[src/rtl/bus_arbiter_pkg.sv]
// Shared types for the coherence-bus arbiter: request classes and FSM states.
package bus_arbiter_pkg;

  typedef enum logic [1:0] {
    BREQ_NONE = 2'd0,
    BREQ_WB   = 2'd1,
    BREQ_CC   = 2'd2,
    BREQ_I    = 2'd3
  } bus_req_t;

  typedef enum logic {
    ARB_IDLE  = 1'b0,
    ARB_GRANT = 1'b1
  } arb_state_t;

  // Highest class a single core is asking for (WB > CC > I).
  function automatic bus_req_t top_class(input logic wb, input logic cc, input logic ir);
    if (wb)      return BREQ_WB;
    else if (cc) return BREQ_CC;
    else if (ir) return BREQ_I;
    else         return BREQ_NONE;
  endfunction

endpackage

[src/rtl/bus_arbiter_rr_pick.sv]
// Round-robin finder: first set bit of req scanning upward from start, modulo N.
module rr_pick #(
  parameter int N  = 2,
  parameter int IW = 1
) (
  input  logic [N-1:0]  req,
  input  logic [IW-1:0] start,
  output logic          found,
  output logic [IW-1:0] idx
);

  logic [N-1:0] rot;
  int           sum;

  always_comb begin
    found = 1'b0;
    idx   = '0;
    sum   = 0;
    // Rotate so bit 0 is the core at start; the lowest set bit is then the winner.
    rot   = N'({req, req} >> start);
    for (int j = N - 1; j >= 0; j--) begin
      if (rot[j]) begin
        found = 1'b1;
        sum   = int'(start) + j;
        if (sum >= N) sum = sum - N;
        idx   = IW'(sum);
      end
    end
  end

endmodule

[src/rtl/bus_arbiter.sv]
// Coherence bus arbiter: class priority WB > CC > I, round-robin within a class,
// per-core aging that overrides class priority once a core has waited AGE_MAX cycles.
module bus_arbiter
  import bus_arbiter_pkg::*;
#(
  parameter int NCORES  = 2,
  parameter int AGE_MAX = 15,
  parameter int AGE_W   = 4
) (
  input  logic                      CLK,
  input  logic                      RST,
  input  logic [NCORES-1:0]         wb_req,
  input  logic [NCORES-1:0]         cc_req,
  input  logic [NCORES-1:0]         i_req,
  input  logic                      txn_done,
  output logic                      grant_valid,
  output logic [$clog2(NCORES)-1:0] grant_core,
  output bus_req_t                  grant_type,
  output logic                      aborted,
  output logic [NCORES-1:0]         starve
);

  localparam int CW = $clog2(NCORES);

  arb_state_t        state;
  logic [CW-1:0]     rr_ptr;
  logic [AGE_W-1:0]  age     [NCORES];
  logic [AGE_W-1:0]  age_nxt [NCORES];
  logic [NCORES-1:0] starve_nxt;
  logic [NCORES-1:0] any_req;
  logic [NCORES-1:0] starve_req;

  logic              wb_found, cc_found, i_found, sv_found;
  logic [CW-1:0]     wb_idx, cc_idx, i_idx, sv_idx;

  logic              win_found;
  logic [CW-1:0]     win_core;
  bus_req_t          win_type;
  logic [CW-1:0]     ptr_nxt;
  logic              grant_req;

  assign any_req    = wb_req | cc_req | i_req;
  // A starved core that has since dropped all requests has nothing to be granted.
  assign starve_req = starve & any_req;

  rr_pick #(.N(NCORES), .IW(CW)) u_pick_wb (.req(wb_req),     .start(rr_ptr), .found(wb_found), .idx(wb_idx));
  rr_pick #(.N(NCORES), .IW(CW)) u_pick_cc (.req(cc_req),     .start(rr_ptr), .found(cc_found), .idx(cc_idx));
  rr_pick #(.N(NCORES), .IW(CW)) u_pick_i  (.req(i_req),      .start(rr_ptr), .found(i_found),  .idx(i_idx));
  rr_pick #(.N(NCORES), .IW(CW)) u_pick_sv (.req(starve_req), .start(rr_ptr), .found(sv_found), .idx(sv_idx));

  always_comb begin
    win_found = 1'b0;
    win_core  = '0;
    win_type  = BREQ_NONE;
    if (sv_found) begin
      win_found = 1'b1;
      win_core  = sv_idx;
      win_type  = top_class(wb_req[sv_idx], cc_req[sv_idx], i_req[sv_idx]);
    end else if (wb_found) begin
      win_found = 1'b1;
      win_core  = wb_idx;
      win_type  = BREQ_WB;
    end else if (cc_found) begin
      win_found = 1'b1;
      win_core  = cc_idx;
      win_type  = BREQ_CC;
    end else if (i_found) begin
      win_found = 1'b1;
      win_core  = i_idx;
      win_type  = BREQ_I;
    end
  end

  assign ptr_nxt = (win_core == CW'(NCORES - 1)) ? '0 : win_core + 1'b1;

  always_comb begin
    case (grant_type)
      BREQ_WB: grant_req = wb_req[grant_core];
      BREQ_CC: grant_req = cc_req[grant_core];
      BREQ_I:  grant_req = i_req[grant_core];
      default: grant_req = 1'b0;
    endcase
  end

  always_comb begin
    starve_nxt = '0;
    for (int k = 0; k < NCORES; k++) begin
      age_nxt[k] = age[k];
      if (!any_req[k]
          || (state == ARB_GRANT && grant_core == CW'(k))
          || (state == ARB_IDLE && win_found && win_core == CW'(k)))
        age_nxt[k] = '0;
      else if (age[k] != AGE_W'(AGE_MAX))
        age_nxt[k] = age[k] + 1'b1;
      starve_nxt[k] = (age_nxt[k] == AGE_W'(AGE_MAX));
    end
  end

  always_ff @(posedge CLK) begin
    if (RST) begin
      state       <= ARB_IDLE;
      grant_valid <= 1'b0;
      grant_core  <= '0;
      grant_type  <= BREQ_NONE;
      aborted     <= 1'b0;
      rr_ptr      <= '0;
      starve      <= '0;
      for (int k = 0; k < NCORES; k++) age[k] <= '0;
    end else begin
      for (int k = 0; k < NCORES; k++) age[k] <= age_nxt[k];
      starve  <= starve_nxt;
      aborted <= 1'b0;
      case (state)
        ARB_IDLE: begin
          if (win_found) begin
            state       <= ARB_GRANT;
            grant_valid <= 1'b1;
            grant_core  <= win_core;
            grant_type  <= win_type;
            rr_ptr      <= ptr_nxt;
          end
        end
        ARB_GRANT: begin
          // Completion outranks a same-cycle request drop; either forces an idle bubble.
          if (txn_done) begin
            state       <= ARB_IDLE;
            grant_valid <= 1'b0;
          end else if (!grant_req) begin
            state       <= ARB_IDLE;
            grant_valid <= 1'b0;
            aborted     <= 1'b1;
          end
        end
        default: state <= ARB_IDLE;
      endcase
    end
  end

endmodule

[config.mk]
export PLATFORM = ihp-sg13g2
export DESIGN_NAME = bus_arbiter
export DESIGN_NICKNAME = d
export VERILOG_FILES = /design/src/rtl/bus_arbiter_pkg.sv /design/src/rtl/bus_arbiter_rr_pick.sv /design/src/rtl/bus_arbiter.sv
export SDC_FILE = /design/constraint.sdc
export NUM_CORES = 1
export LEC_CHECK = 0
export BUFFER_PORTS_ARGS = -buffer_cell sg13g2_buf_2
export CORE_AREA = 20 20 83 86
export CTS_CLUSTER_SIZE = 8
export DETAILED_ROUTE_END_ITERATION = 10
export DIE_AREA = 0 0 103 106
export PLACE_DENSITY = 0.81
export REMOVE_ABC_BUFFERS = 1
export SYNTH_ARGS = -nofsm -noshare
export SYNTH_HDL_FRONTEND = slang
export SYNTH_HIERARCHICAL = 1
export SYNTH_SLANG_ARGS = --single-unit
export TNS_END_PERCENT = 10
[constraint.sdc]
create_clock -name CLK -period 1.65 [get_ports CLK]
set_clock_uncertainty 0.2 [all_clocks]
set_input_delay 0.2475 -clock CLK [delete_from_list [all_inputs] [get_ports CLK]]
set_output_delay 0.2475 -clock CLK [all_outputs]
set_load 0.02 [all_outputs]
[ihp-sg13g2_excerpts/config.mk]
# Some lines of ihp-sg13g2/config.mk
# A value set with ?= is a default, which the design's own settings replace.
export DONT_USE_CELLS += \
sg13g2_lgcp_1 \
sg13g2_sighold \
sg13g2_slgcp_1 \
sg13g2_dfrbp_2
export IO_PLACER_V ?= Metal2
export IO_PLACER_H ?= Metal3
export MIN_ROUTING_LAYER    ?= Metal2
export MAX_ROUTING_LAYER    ?= Metal5
[ihp-sg13g2_excerpts/tech.lef]
# Some lines of ihp-sg13g2/lef/sg13g2_tech.lef
LAYER Metal2
  TYPE ROUTING ;
  DIRECTION VERTICAL ;
  PITCH 0.48 ;
  WIDTH 0.20 ;
END Metal2
LAYER Metal3
  TYPE ROUTING ;
  DIRECTION HORIZONTAL ;
  PITCH 0.42 ;
  WIDTH 0.20 ;
END Metal3
LAYER Metal4
  TYPE ROUTING ;
  DIRECTION VERTICAL ;
  PITCH 0.48 ;
  WIDTH 0.20 ;
END Metal4
LAYER Metal5
  TYPE ROUTING ;
  DIRECTION HORIZONTAL ;
  PITCH 0.42 ;
  WIDTH 0.20 ;
END Metal5
# Some lines of ihp-sg13g2/lef/sg13g2_stdcell.lef
SITE CoreSite
  CLASS CORE ;
  SIZE 0.48 BY 3.78 ;
END CoreSite
[ihp-sg13g2_excerpts/setRC.tcl]
# Some lines of ihp-sg13g2/setRC.tcl
# kohm/um and pF/um, for estimates until the routed wires are extracted.
set_layer_rc -layer Metal2 -resistance 2.53519E-03 -capacitance 1.69121E-04
set_layer_rc -layer Metal3 -resistance 1.54329E-03 -capacitance 1.82832E-04
set_layer_rc -layer Metal4 -resistance 6.31424E-04 -capacitance 1.66454E-04
set_layer_rc -layer Metal5 -resistance 6.84051E-04 -capacitance 8.57431E-05
set_wire_rc -signal -resistance 2.07259E-03 -capacitance 1.73072E-04
set_wire_rc -clock -resistance 2.48603E-03 -capacitance 1.44812E-04
[ihp-sg13g2_excerpts/cells.lib]
/* Excerpt of the cell library that the flow read, with its values unchanged. Cells: for some kinds
   of gate, the type with the most total area after synthesis of the first run. Some cells of the
   worst setup path after layout of the first run are included. Some of that path's arcs have their
   delay table, with only the index points near the path's slews and loads. Further tables are
   examples, with their first few index points only. Everything else is left out. */
/* ihp-sg13g2/lib/sg13g2_stdcell_typ_1p20V_25C.lib */
library (sg13g2_stdcell_typ_1p20V_25C) {
  delay_model : table_lookup;
  capacitive_load_unit (1,pf);
  leakage_power_unit : "1pW";
  time_unit : "1ns";
  voltage_unit : "1V";
  input_threshold_pct_fall : 50;
  input_threshold_pct_rise : 50;
  nom_temperature : 25;
  nom_voltage : 1.2;
  output_threshold_pct_fall : 50;
  output_threshold_pct_rise : 50;
  slew_lower_threshold_pct_fall : 20;
  slew_lower_threshold_pct_rise : 20;
  slew_upper_threshold_pct_fall : 80;
  slew_upper_threshold_pct_rise : 80;
  operating_conditions (sg13g2_stdcell_typ_1p20V_25C) {
    process : 1;
    temperature : 25;
    voltage : 1.2;
  }
  power_lut_template (POWER_7x7ds1) {
    variable_1 : input_transition_time;
    variable_2 : total_output_net_capacitance;
  }
  lu_table_template (TIMING_DELAY_7x7ds1) {
    variable_1 : input_net_transition;
    variable_2 : total_output_net_capacitance;
  }
  power_lut_template (passive_POWER_7x1ds1) {
    variable_1 : input_transition_time;
  }
  cell (sg13g2_a21oi_1) {
    area : 9.072;
    cell_leakage_power : 114.477;
    pin (Y) {
      direction : "output";
      function : "!((A1*A2)+B1)";
    }
    pin (A1) {
      direction : "input";
      capacitance : 0.00301392;
    }
    pin (A2) {
      direction : "input";
      capacitance : 0.00304949;
    }
    pin (B1) {
      direction : "input";
      capacitance : 0.00287829;
    }
  }
  cell (sg13g2_and3_1) {
    area : 12.7008;
    pin (X) {
      direction : "output";
      function : "(A*B*C)";
      timing () {
        related_pin : "A";
        timing_sense : positive_unate;
        timing_type : combinational;
        cell_fall (TIMING_DELAY_7x7ds1) {
          index_1 ("0.0186, 0.0966");
          index_2 ("0.0234, 0.039, 0.0648");
          values ( \
            "0.11736, 0.152359, 0.209954", \
            "0.153547, 0.18865, 0.246168" \
          );
        }
      }
    }
    pin (A) {
      direction : "input";
      capacitance : 0.00253572;
    }
    pin (B) {
      direction : "input";
      capacitance : 0.00251441;
    }
    pin (C) {
      direction : "input";
      capacitance : 0.00252248;
    }
  }
  cell (sg13g2_buf_2) {
    area : 9.072;
    pin (X) {
      direction : "output";
      function : "A";
      timing () {
        related_pin : "A";
        timing_sense : positive_unate;
        timing_type : combinational;
        cell_fall (TIMING_DELAY_7x7ds1) {
          index_1 ("0.0186, 0.0966, 0.174");
          index_2 ("0.001, 0.0468");
          values ( \
            "0.0610477, 0.122568", \
            "0.0973287, 0.160149", \
            "0.121182, 0.185907" \
          );
        }
      }
    }
    pin (A) {
      direction : "input";
      capacitance : 0.00261926;
    }
  }
  cell (sg13g2_dfrbpq_1) {
    area : 48.9888;
    cell_leakage_power : 510.516;
    pin (Q) {
      direction : "output";
      function : "IQ";
    }
    pin (CLK) {
      direction : "input";
      capacitance : 0.00276968;
      internal_power () {
        rise_power (passive_POWER_7x1ds1) {
          index_1 ("0.0186, 0.0966, 0.174");
          values ( \
            "0.0110468, 0.0106605, 0.0106869" \
          );
        }
      }
    }
    pin (D) {
      direction : "input";
      capacitance : 0.00141962;
    }
    pin (RESET_B) {
      direction : "input";
      capacitance : 0.00508666;
    }
    ff (IQ,IQN) {
      clear : "RESET_B'";
      clocked_on : "CLK";
      next_state : "D";
    }
  }
  cell (sg13g2_nand2b_1) {
    area : 9.072;
    cell_leakage_power : 128.618;
    pin (Y) {
      direction : "output";
      function : "!(!A_N*B)";
      internal_power () {
        related_pin : "B";
        rise_power (POWER_7x7ds1) {
          index_1 ("0.0186, 0.0966");
          index_2 ("0.001, 0.0234");
          values ( \
            "0.00203708, 0.00218975", \
            "0.00189283, 0.00205823" \
          );
        }
      }
    }
    pin (A_N) {
      direction : "input";
      capacitance : 0.00224218;
    }
    pin (B) {
      direction : "input";
      capacitance : 0.00302537;
    }
  }
  cell (sg13g2_nor2_2) {
    area : 10.8864;
    pin (Y) {
      direction : "output";
      function : "!(A+B)";
      timing () {
        related_pin : "B";
        timing_sense : negative_unate;
        timing_type : combinational;
        cell_fall (TIMING_DELAY_7x7ds1) {
          index_1 ("0.0966, 0.174");
          index_2 ("0.001, 0.0234, 0.039");
          values ( \
            "0.0386333, 0.0870498, 0.10944", \
            "0.0485818, 0.112864, 0.141504" \
          );
        }
      }
    }
    pin (A) {
      direction : "input";
      capacitance : 0.00580332;
    }
    pin (B) {
      direction : "input";
      capacitance : 0.00560432;
    }
  }
  cell (sg13g2_nor2b_1) {
    area : 9.072;
    pin (Y) {
      direction : "output";
      function : "!(A+!B_N)";
      timing () {
        related_pin : "A";
        timing_sense : negative_unate;
        timing_type : combinational;
        cell_fall (TIMING_DELAY_7x7ds1) {
          index_1 ("0.0966, 0.174, 0.3294");
          index_2 ("0.001, 0.0234, 0.039");
          values ( \
            "0.0430792, 0.119788, 0.157283", \
            "0.0544813, 0.15415, 0.198173", \
            "0.0687593, 0.205549, 0.262289" \
          );
        }
      }
    }
    pin (A) {
      direction : "input";
      capacitance : 0.00292348;
    }
    pin (B_N) {
      direction : "input";
      capacitance : 0.00226593;
    }
  }
  cell (sg13g2_nor3_1) {
    area : 9.072;
    cell_leakage_power : 95.0841;
    pin (Y) {
      direction : "output";
      function : "!(A+B+C)";
      timing () {
        related_pin : "A";
        timing_sense : negative_unate;
        timing_type : combinational;
        cell_rise (TIMING_DELAY_7x7ds1) {
          index_1 ("0.0186, 0.0966");
          index_2 ("0.001, 0.0234, 0.039");
          values ( \
            "0.0767666, 0.275602, 0.412142", \
            "0.10234, 0.302984, 0.439952" \
          );
        }
      }
    }
    pin (A) {
      direction : "input";
      capacitance : 0.00301098;
    }
    pin (B) {
      direction : "input";
      capacitance : 0.00302226;
    }
    pin (C) {
      direction : "input";
      capacitance : 0.00289876;
    }
  }
  cell (sg13g2_o21ai_1) {
    area : 9.072;
    cell_leakage_power : 126.64;
    pin (Y) {
      direction : "output";
      function : "!((A1+A2)*B1)";
    }
    pin (A1) {
      direction : "input";
      capacitance : 0.00337155;
    }
    pin (A2) {
      direction : "input";
      capacitance : 0.0033406;
    }
    pin (B1) {
      direction : "input";
      capacitance : 0.00320963;
    }
  }
  cell (sg13g2_or2_1) {
    area : 9.072;
    pin (X) {
      direction : "output";
      function : "(A+B)";
      timing () {
        related_pin : "A";
        timing_sense : positive_unate;
        timing_type : combinational;
        cell_fall (TIMING_DELAY_7x7ds1) {
          index_1 ("0.0186, 0.0966, 0.174");
          index_2 ("0.001, 0.0234");
          values ( \
            "0.0927283, 0.157376", \
            "0.122088, 0.187558", \
            "0.142595, 0.209748" \
          );
        }
      }
    }
    pin (A) {
      direction : "input";
      capacitance : 0.00246875;
    }
    pin (B) {
      direction : "input";
      capacitance : 0.00229712;
    }
  }
}
After elaboration in Yosys (flattened, before gate mapping)
Memory sizes are Yosys's and may differ from the RTL's.
Cells that the tools add are included.
{"block": "word_totals", "latch_bits": 0, "out_inout_bits": 7, "romBits": 0, "in_bits": 9, "n_memories": 1, "ff_bits": 9, "mem_bits_rw": 8}
{"block": "op_classes", "n_eq_ne": 9, "n_bitwise": 8, "div": 0, "reduce_logical": 14, "muxes": 65, "addsub": 6, "multipliers": 0, "n_shift": 4, "magnitude_cmp": 4}
{"memory": "age", "words": 2, "width": 4, "rd": 2, "rd_ports_with_merged_regs": 0, "write_ports": 2, "line": "bus_arbiter.sv:27", "source": "logic [AGE_W-1:0] age [NCORES];"}
{"cell": "1-bit two-way mux", "count": 49}
{"cell": "4-bit two-way mux", "count": 6}
{"cell": "4-bit by 1-bit right shift with 2-bit output", "count": 4}
{"cell": "2-bit two-way mux", "count": 7}
{"cell": "4-bit by 1-bit adder with 4-bit output (second input constant)", "count": 2}
{"cell": "4-bit == test (second input constant)", "count": 2}
{"cell": "4-bit != test (second input constant)", "count": 2}
{"cell": "1-bit logical AND", "count": 5}
{"cell": "2-bit == test (second input constant)", "count": 2}
{"cell": "1-bit logical OR", "count": 4}
{"cell": "1-bit by 2-bit < comparator with 1-bit output (second input constant)", "count": 2}
{"cell": "2-bit bitwise OR", "count": 2}
{"cell": "1-bit case mux with 2 select lines", "count": 2}
{"cell": "2-bit AND reduction", "count": 2}
{"cell": "3-bit != test (second input constant)", "count": 1}
{"cell": "1-bit inverter", "count": 3}
{"cell": "1-bit case mux with 3 select lines", "count": 1}
{"cell": "3-bit OR reduction", "count": 1}
{"cell": "1-bit by 1-bit adder with 2-bit output (second input constant)", "count": 1}
{"cell": "2-bit bitwise AND", "count": 1}
{"cell": "2-bit by 1-bit == test with 1-bit output (second input constant)", "count": 1}
{"cell": "1-bit by 2-bit >= comparator with 1-bit output (second input constant)", "count": 1}
{"cell": "2-bit >= comparator (second input constant)", "count": 1}
{"cell": "1-bit zero test", "count": 2}
{"cell": "4 further kinds", "count": 6}

Logic depth before layout (Yosys ltp)
Gate-level depths: netlist of the first run.
{"block": "logic_depth", "word_depth": 14, "ltp_mapped": 9, "mapped_depth_nobuf": 8}

Cells and area by module
Netlist of the first run, hierarchy kept.
{"mod": "bus_arbiter", "cells_per_inst": 118, "area_each_um2": 1809.0, "n_inst": 1}
{"mod": "rr_pick", "cells_per_inst": 3, "area_each_um2": 27.2, "n_inst": 4}

Least setup slack after synthesis of the first run
Ideal clock, no wire load.
{"block": "synth_timing", "path_kind": "input -> register", "start": "input port i_req[0]", "end": "memory age[1][2], in the netlist age[0][6]", "setup_slack_ns": 0.218, "cell_stages": 8, "arrival_time_ns": 1.098, "path_buffers": 1, "path_cell_list": "nor3_1 -> nor2b_1 -> or2_1 -> nor4_2 -> nor2_2 -> and3_1 -> buf_4 -> nor4_2"}
{"item": "from (decl)", "line": "bus_arbiter.sv:14", "source": "input logic [NCORES-1:0] i_req,"}
{"item": "to (decl)", "line": "bus_arbiter.sv:27"}

Use of the excerpt's cells after synthesis of the first run
{"cell": "dfrbpq_1", "count": 17, "area_um2": 832.8}
{"cell": "nand2b_1", "count": 13, "area_um2": 117.9}
{"cell": "a21oi_1", "count": 10, "area_um2": 90.7}
{"cell": "nor3_1", "count": 9, "area_um2": 81.6}
{"cell": "nor2b_1", "count": 8, "area_um2": 72.6}
{"cell": "o21ai_1", "count": 8, "area_um2": 72.6}
{"cell": "and3_1", "count": 4, "area_um2": 50.8}
{"cell": "or2_1", "count": 5, "area_um2": 45.4}
{"cell": "nor2_2", "count": 1, "area_um2": 10.9}
{"cell": "buf_2", "count": 1, "area_um2": 9.1}
{"cell": "other types (16)", "count": 54, "area_um2": 533.4}
{"cell": "total", "count": 130, "area_um2": 1917.8}

Cell delays on the worst setup path of the routed design of the first run
With extracted wires. A load is pins plus wire; the timer also models wire resistance, so a delay can differ from the table's value at that load.
{"block": "layout_launch", "path_kind": "input -> register", "input_arrival_ns": 0.2475}
{"cell": "buf_2", "pins": "A -> X", "edge_in_out": "fall -> fall", "wire_delay_in_ns": 0.0000, "input_slew_ns": 0.0001, "load_cap_pF": 0.0260, "cell_delay_ns": 0.0857, "t_out_ns": 0.3332}
{"cell": "nor3_1", "pins": "A -> Y", "edge_in_out": "fall -> rise", "wire_delay_in_ns": 0.0003, "input_slew_ns": 0.0511, "load_cap_pF": 0.0084, "cell_delay_ns": 0.1533, "t_out_ns": 0.4868}
{"cell": "nor2b_1", "pins": "A -> Y", "edge_in_out": "rise -> fall", "wire_delay_in_ns": 0.0001, "input_slew_ns": 0.1412, "load_cap_pF": 0.0086, "cell_delay_ns": 0.0800, "t_out_ns": 0.5668}
{"cell": "or2_1", "pins": "A -> X", "edge_in_out": "fall -> fall", "wire_delay_in_ns": 0.0000, "input_slew_ns": 0.0548, "load_cap_pF": 0.0225, "cell_delay_ns": 0.1686, "t_out_ns": 0.7354}
{"cell": "nor4_2", "pins": "C -> Y", "edge_in_out": "fall -> rise", "wire_delay_in_ns": 0.0002, "input_slew_ns": 0.0860, "load_cap_pF": 0.0135, "cell_delay_ns": 0.1875, "t_out_ns": 0.9231}
{"cell": "nor2_2", "pins": "B -> Y", "edge_in_out": "rise -> fall", "wire_delay_in_ns": 0.0001, "input_slew_ns": 0.1715, "load_cap_pF": 0.0169, "cell_delay_ns": 0.0934, "t_out_ns": 1.0167}
{"cell": "and3_1", "pins": "A -> X", "edge_in_out": "fall -> fall", "wire_delay_in_ns": 0.0002, "input_slew_ns": 0.0651, "load_cap_pF": 0.0304, "cell_delay_ns": 0.1545, "t_out_ns": 1.1714}
{"cell": "nor4_2", "pins": "A -> Y", "edge_in_out": "fall -> rise", "wire_delay_in_ns": 0.0003, "input_slew_ns": 0.1015, "load_cap_pF": 0.0043, "cell_delay_ns": 0.1577, "t_out_ns": 1.3294}
{"block": "layout_capture", "arrival_time_ns": 1.3295, "required_ns": 1.5022, "setup_slack_ns": 0.1727}

==> impl_metrics.toml, run 1 <==
[outcome]
status = "finished, final reports clean"

[critical_path]
cp.required_ps = 1500
cp-start-kind = "input pin"
path_max_fanout = 6
worstPathArrival_ps = 1330
startpoint = "i_req[0]"
path_class = "in -> reg"
ff2ff_setup_slack_ps = 260
timing.rr.start = "starve[0]"
critPathCaptureType = "flop"

[global_routing]
grt_pass1_wl_mm = 5.30
grt.overflow.total = 0
antenna_found_initial = 0
grtUsageTotal = 0.0453
grt_max_degree = 9
grt_pass1_vias = 912

[placement]
dpl_cell_area_sq_um = 2150
dp_hpwl_mm = 2.70
place.gp.congestion = 0.512
port_buffers = 15

[sta]
min_period_over_period = 0.895
setup_viol = 0
fin_crit_ps = 1480
whs_ps = 84.3
worstMarginPinSlew_ps = 326
drv_fanout = 0
fmax_mhz = 677
drv_slew = 0
slew_headroom = 0.870
hold_violations = 0
fin_setup_tns_ps = 0
rsz0062_at_grt = "no"

[die]
coreArea_sq_um = 3770
rows = 16
tap_cells = 0
dieArea_sq_um = 10900
pin_count = 16
die_h_um = 106
start_util = 0.508
fp.dieW_um = 103

[clock_network]
cts_buffer_depth = 2
root_buffer = "buf_2"
path_clk_slew_ps = 50
cts_tree = "done"
clock-sinks = 17
clkLatencyLatePin_ps = 190
cts_buffers = 5
cts_max_level = 2
post-cts-setup-buffers = 0

[min_path]
hp-start = "txn_done"
hp-class = "in -> reg"

[yosys]
synth.cell_area_sq_um = 1920
synthCells = 130
synth_commonest_cells = "dfrbpq_1 (17), nand2b_1 (13), nor2_1 (11)"
ys_seq_area_frac = 0.434
synth_area_leaders = "dfrbpq_1 (43%), nand2b_1 (6.1%), a21oi_1 (4.7%)"
yosysMostFrequentCell = "dfrbpq_1"
ys_types = 26
synth_top_area_share = 0.434
synth_flop_cell = "dfrbpq_1"
synth_seq_cells = 17
synth_warnings = 7
synth_area_leader_cell = "dfrbpq_1"
syn_area_per_cell_sq_um = 14.8

[layout]
n_antenna_cell = 0
seqCellArea_sq_um = 833
fillers = 229
syn2layout_area_growth_pct = 16.3
final_cell_area_sq_um = 2230
drive_gt1_frac = 0.146
multiInputGateArea_sq_um = 1000
nets = 179

[pwr]
power_density_nw_per_um2 = 411
max-vdd-ir-drop_v = 0.00380
total_leakage_power_nw = 100

[route]
dr.pass1.iters = 4
num_vias = 1014
avgRoutedWirePerCell_um = 19.8
drc = 0
ant_nets = 0
drt_iter0_drc = 65
routed_wl_mm = 3.39
routed_via_density = 5.93

[run]
maxCapViolations = 0
==> worst max-delay path: stages <==
cell and delay, ps:
buf_2 90, nor3_1 150, nor2b_1 80, or2_1 170
nor4_2 190, nor2_2 90, and3_1 150, nor4_2 160
==> per-layer routing <==
| metal | share of wire | routed length [um] | global-route usage |
|---|---|---|---|
| Metal2 | 0.55 | 1880 | 0.132 |
| Metal3 | 0.40 | 1370 | 0.0599 |
| Metal4 | 0.042 | 141 | 0.000460 |
| Metal5 | 0 | 0 | 0 |
==> state kept, by name, summed over array words and instances, names as in the netlist <==
| name | cells |
|---|---|
| aborted | 1 |
| starve | 2 |
| grant_valid | 1 |
| grant_type | 2 |
| rr_ptr | 1 |
| age | 8 |
| state | 1 |
| grant_core | 1 |
==> cell usage in the layout (no fill, tap or decap), types with 6 or more instances in the layout <==
master	instances
buf_2	20
dfrbpq_1	17
tiehi	17
nand2b_1	13
nor2_1	11
a21oi_1	10
nor3_1	9
nand2_1	9
nor2b_1	8
o21ai_1	8
nand3_1	8
inv_1	8
and2_1	6
==> logic make-up (layout without fill, tap and decap cells) <==
family / Yosys count / count (layout) / share of synthesized area
buffers and inverters: 8 / 33 / 0.0388
AND/OR/NAND/NOR: 81 / 81 / 0.397
AO/OA/AOI/OAI: 21 / 21 / 0.107
multiplexers: 2 / 2 / 0.0189
other: 1 / 17 / 0.00378
flip-flops: 17 / 17 / 0.434
==> metrics by stage <==
stage	setup WS (ps)	power [mW]	cells	utilization
global route	131	0.954	171	0.591
floorplan	231	0.710	143	-
global placement	57.3	0.754	162	0.570
CTS	205	0.921	170	0.587
finish	173	0.916	171	0.591
detailed placement	-3.36	0.760	162	0.570
==> cell type report <==
class / instances / area share
Multi-Input combinational cell: 104 / 0.450
Sequential cell: 17 / 0.373
Timing Repair Buffer: 20 / 0.0814
Tie cell: 17 / 0.0553
Clock buffer: 5 / 0.0203
Inverter: 5 / 0.0122
Clock inverter: 3 / 0.00732
==> final timing paths <==
kind	end	cells after the start
worst min-delay path	grant_valid	4
worst min register to register	grant_valid	2
worst max register to register	age[0][5]	7
worst max-delay path	age[0][5]	8
==> where the power goes <==
group / total, mW / switching, mW / internal (mW)
sequential: 0.617 / 0.0235 / 0.593
combinational: 0.136 / 0.0756 / 0.0607
clock: 0.163 / 0.0973 / 0.0656
total: 0.916 / 0.196 / 0.720
==> repair_timing <==
action | in CTS | in global routing
resized for setup | 0 | 0
hold buffers | 0 | 1
endpoints found under the hold margin | 0 | 1
Note: power is estimated with default switching activity, not from simulation.
==> inputs of run 2 (changes only) <==
- SLEW_MARGIN: default -> 20
- clock period: 1.65 -> 1.5 ns (I/O delays scaled with it)
==> run 2 against run 1 <==
  * Non-clock buffer count grew 11
  * Highest routed layer unchanged
  * Die area is the same
  * Critical path type unchanged
  * Global-route usage grew 0.19 points
  * Via count shrank 2.0%
==> impl_metrics.toml, run 2 (synthesized netlist as in run 1, its figures left out) <==
[die]
dieArea_sq_um = 10900
tap_cells = 0
fp.dieW_um = 103
coreArea_sq_um = 3770
die_h_um = 106
start_util = 0.508
pin_count = 16
rows = 16

[pwr]
internal_power_uw = 795
p_sw_frac = 0.215
max-vdd-ir-drop_v = 0.00376
total_power_mw = 1.01
switching_power_uw = 218
total_leakage_power_nw = 99.3
power_density_nw_per_um2 = 439
clockPowerShare = 0.178
seqPwrFrac = 0.667
combinationalPowerShare = 0.155

[layout]
n_antenna_cell = 0
reg.largest.list = "age: 8 flops, grant_type: 2 flops, starve: 2 flops"
drive_gt1_frac = 0.137
seqCellArea_sq_um = 833
fillers = 212
final_common_cell = "buf_2"
syn2layout_area_growth_pct = 20.4
post-route-util = 0.612
most-common-layout-cells = "buf_2 (20), dfrbpq_1 (17), tiehi (17)"
largest_register = "age"
multiInputGateArea_sq_um = 1000
nets = 190
final_cell_area_sq_um = 2310
largest_reg_flops = 8

[clock_network]
cts_tree = "done"
cts_max_level = 2
root_buffer = "buf_2"
cts_buffer_depth = 2
cts_buffers = 5
clock-sinks = 17
cts_resized = 0
hold_buffers = 1
clkLatencyLatePin_ps = 200
post-cts-setup-buffers = 0
path_clk_slew_ps = 60

[run]
maxCapViolations = 0

[critical_path]
path_max_fanout = 6
critPathCaptureType = "flop"
cp-start-kind = "input pin"
worstPathArrival_ps = 1240
endpoint = "age[0][5]"
path_class = "in -> reg"
cp.required_ps = 1360
r2r_end = "grant_type[1]"
timing.rr.start = "starve[0]"
worstRegToRegCells = 8
startpoint = "i_req[0]"
ff2ff_setup_slack_ps = 150

[placement]
dpl_cell_area_sq_um = 2230
place.gp.congestion = 0.510
dp_hpwl_mm = 2.90
dp_slack_ps = -69.8
port_buffers = 15

[route]
num_vias = 994
ant_nets = 0
drt_iter0_drc = 55
routed_wl_mm = 3.52
avgRoutedWirePerCell_um = 19.3
drc = 0
dr.pass1.iters = 4
routed_via_density = 5.46

[sta]
drv_fanout = 0
fmax_mhz = 726
setup_ws_ps = 122
fin_crit_ps = 1380
slew_headroom = 0.879
whs_ps = 50.4
rsz0062_at_grt = "no"
setup_viol = 0
worstMarginPinSlew_ps = 304
min_period_over_period = 0.918
drv_slew = 0
hold_violations = 0

[global_routing]
grtUsageTotal = 0.0472
grt_pass1_vias = 981
grt_max_degree = 9
grt.overflow.total = 0
antenna_found_initial = 0
grt_pass1_wl_mm = 5.56

[min_path]
hp-class = "in -> reg"

[outcome]
status = "finished, final reports clean"
[run 2: cell count changes in the layout (fill, tap and decap cells not counted)]
cell / before / now
buf_1: 4 / 15
[run 2: critical path, stage by stage]
cell	delay (ps)
buf_2	60
nor3_1	160
nor2b_1	80
or2_1	150
nor4_2	180
nor2_2	70
and3_1	150
nor4_2	150
[run 2: metal layers]
metal / vias up / GRT usage / wire length, um
Metal4: 0 / 0.00138 / 126
Metal1: 544 / - / -
Metal5: - / 0 / 0
Metal2: 430 / 0.138 / 2020
Metal3: 20 / 0.0612 / 1380
[run 2: power by group through the flow]
stage | logic (mW) | clock network (mW) | registers [mW]
6_report | 0.157 | 0.181 | 0.676
4_1_cts | 0.157 | 0.188 | 0.675
5_1_grt | 0.174 | 0.208 | 0.678
2_1_floorplan | 0.0911 | 0 | 0.690
3_5_place_dp | 0.155 | 0 | 0.686
3_3_place_gp | 0.149 | 0 | 0.684
[run 2: per-stage QoR]
stage,TNS (ps),std cells
2_1_floorplan,0,143
3_3_place_gp,0,173
3_5_place_dp,-541,173
4_1_cts,0,182
5_1_grt,0,182
6_report,0,182
[run 2: final cells by class]
cell class,instances,area share
repair buffers,31,0.113
flip-flops and latches,17,0.361
clock buffers,5,0.0196
multi-input cells,104,0.434
inverters,5,0.0118
tie cells,17,0.0534
clock inverters,3,0.00707
[run 2: worst min-delay path by stage]
| stage | start | end | slack, ps | cells after the start |
|---|---|---|---|---|
| after floorplan | RST | grant_core | 80 | 1 |
| after global placement | grant_valid | grant_valid | 120 | 2 |
| after detailed placement | grant_valid | grant_valid | 120 | 2 |
| after CTS | txn_done | grant_valid | 40 | 4 |
| after global routing | txn_done | grant_valid | 40 | 4 |
| final | txn_done | grant_valid | 50 | 4 |
==> inputs of run 3 (changes only) <==
- CTS_BUF_LIST: default -> sg13g2_buf_8
- RECOVER_POWER: default -> 25
==> run 3 against run 2 <==
  * Clock power increased by 110%
  * Worst setup slack got worse by 43 ps
  * Worst hold slack got worse by 16 ps
  * Final cell count unchanged
  * Core utilization increased by 1.6 points
  * Global-route usage increased by 0.096 points
  * Via count increased by 2.2%
  * Non-clock buffer count unchanged
  * Routed wire length increased by 1.9%
  * Largest cell class unchanged
  * Largest power group unchanged
==> impl_metrics.toml, run 3 (synthesized netlist as in run 1, its figures left out) <==
[clock_network]
cts_max_level = 2
cts_tree = "done"
root_buffer = "buf_8"
cts_buffers = 5
path_clk_slew_ps = 30
cts_buffer_depth = 2
hold_buffers = 0
clock-sinks = 17
clkLatencyLatePin_ps = 140

[die]
fp.dieW_um = 103
die_h_um = 106
coreArea_sq_um = 3770
rows = 16
dieArea_sq_um = 10900
pin_count = 16
tap_cells = 0
start_util = 0.508

[min_path]
hp-class = "in -> reg"

[sta]
setup_viol = 0
min_period_over_period = 0.947
fin_crit_ps = 1420
drv_slew = 0
hold_violations = 0
fmax_mhz = 704
slew_headroom = 0.883
worstMarginPinSlew_ps = 294
drv_fanout = 0
setup_ws_ps = 79.9

[placement]
dp_slack_ps = -69.8
port_buffers = 15
dp_hpwl_mm = 2.90
place.gp.congestion = 0.510

[pwr]
total_leakage_power_nw = 98.5
total_power_mw = 1.22
internal_power_uw = 977
combinationalPowerShare = 0.127
seqPwrFrac = 0.558
clockPowerShare = 0.314
max-vdd-ir-drop_v = 0.00361
power_density_nw_per_um2 = 515
switching_power_uw = 243
p_sw_frac = 0.199

[layout]
fillers = 202
largest_reg_flops = 8
nets = 190
syn2layout_area_growth_pct = 23.7
final_common_cell = "buf_1"
most-common-layout-cells = "buf_1 (21), dfrbpq_1 (17), tiehi (17)"
largest_register = "age"
seqCellArea_sq_um = 833
drive_gt1_frac = 0.121
n_antenna_cell = 0
multiInputGateArea_sq_um = 1010
reg.largest.list = "age: 8 flops, grant_type: 2 flops, starve: 2 flops"

[outcome]
status = "finished, final reports clean"

[critical_path]
cp.required_ps = 1310
cp-start-kind = "input pin"
worstPathArrival_ps = 1230
path_max_fanout = 5
path_class = "in -> reg"
critPathCaptureType = "flop"
ff2ff_setup_slack_ps = 160

[global_routing]
grt_max_degree = 9
grt.overflow.total = 0
grt_pass1_wl_mm = 5.69
antenna_found_initial = 0
grtUsageTotal = 0.0482
grt_pass1_vias = 980

[route]
drc = 0
ant_nets = 0
drt_iter0_drc = 70
dr.pass1.iters = 4
routed_via_density = 5.58
num_vias = 1016
routed_wl_mm = 3.59
avgRoutedWirePerCell_um = 19.7

[run]
maxCapViolations = 0
==> run 3: cell count changes in the layout (fill, tap and decap cells not counted), sizes merged <==
| cell | delta |
|---|---|
| dlygate4sd3 | -1 |
| buf | +1 |
==> run 3: power groups by stage <==
| stage | Clock (mW) | Combinational, mW | Sequential, mW |
|---|---|---|---|
| floorplan | 0 | 0.0911 | 0.690 |
| global placement | 0 | 0.149 | 0.684 |
| detailed placement | 0 | 0.155 | 0.686 |
| CTS | 0.390 | 0.156 | 0.681 |
| global route | 0.413 | 0.172 | 0.684 |
| finish | 0.383 | 0.155 | 0.681 |
==> run 3: timing repair <==
item / in CTS / in global routing
gates resized for setup: 0 / 2
setup endpoints to repair: 0 / 11
setup buffers: 0 / 1
==> run 3: path summary, 6_finish.rpt <==
kind,from,end,depth (start not counted)
hold / removal,RST,grant_core,2
setup / recovery,i_req[0],age[0][0],8
hold reg to reg,grant_valid,grant_valid,2
setup reg to reg,starve[0],grant_type[1],8
==> run 3: final cells by class <==
| cell class | instances | share of cell area |
|---|---|---|
| Multi-Input combinational cell | 104 | 0.426 |
| Timing Repair Buffer | 31 | 0.103 |
| Tie cell | 17 | 0.0520 |
| Inverter | 5 | 0.0115 |
| Clock buffer | 5 | 0.0497 |
| Clock inverter | 3 | 0.00689 |
| Sequential cell | 17 | 0.351 |
==> run 3: metal layers <==
layer	share of wire	wire (um)	track usage	vias to the layer above
Metal1	-	-	-	549
Metal2	0.58	2100	0.138	436
Metal3	0.39	1400	0.0652	31
Metal4	0.025	89	0.000460	0
Metal5	0	0	0	-
==> run 3: critical path, cell delays in order <==
cell     delay (ps)
buf_2            60
nor3_1          160
nor2b_1          80
or2_1           150
nor4_2          180
or2_2           170
a21oi_1         100
nor2_1           90
==> run 3: stage by stage <==
stage          utilization  setup TNS [ps]  hold WS (ps)  std cells  instance area (sq um)
4_1_cts              0.627               0          31.6        181                   2370
6_report             0.628               0          34.2        182                   2370
2_1_floorplan            -               0          77.7        143                   1990
3_5_place_dp         0.591            -541           120        173                   2230
3_3_place_gp         0.591               0           116        173                   2230
5_1_grt              0.628           -9.07          40.2        182                   2370
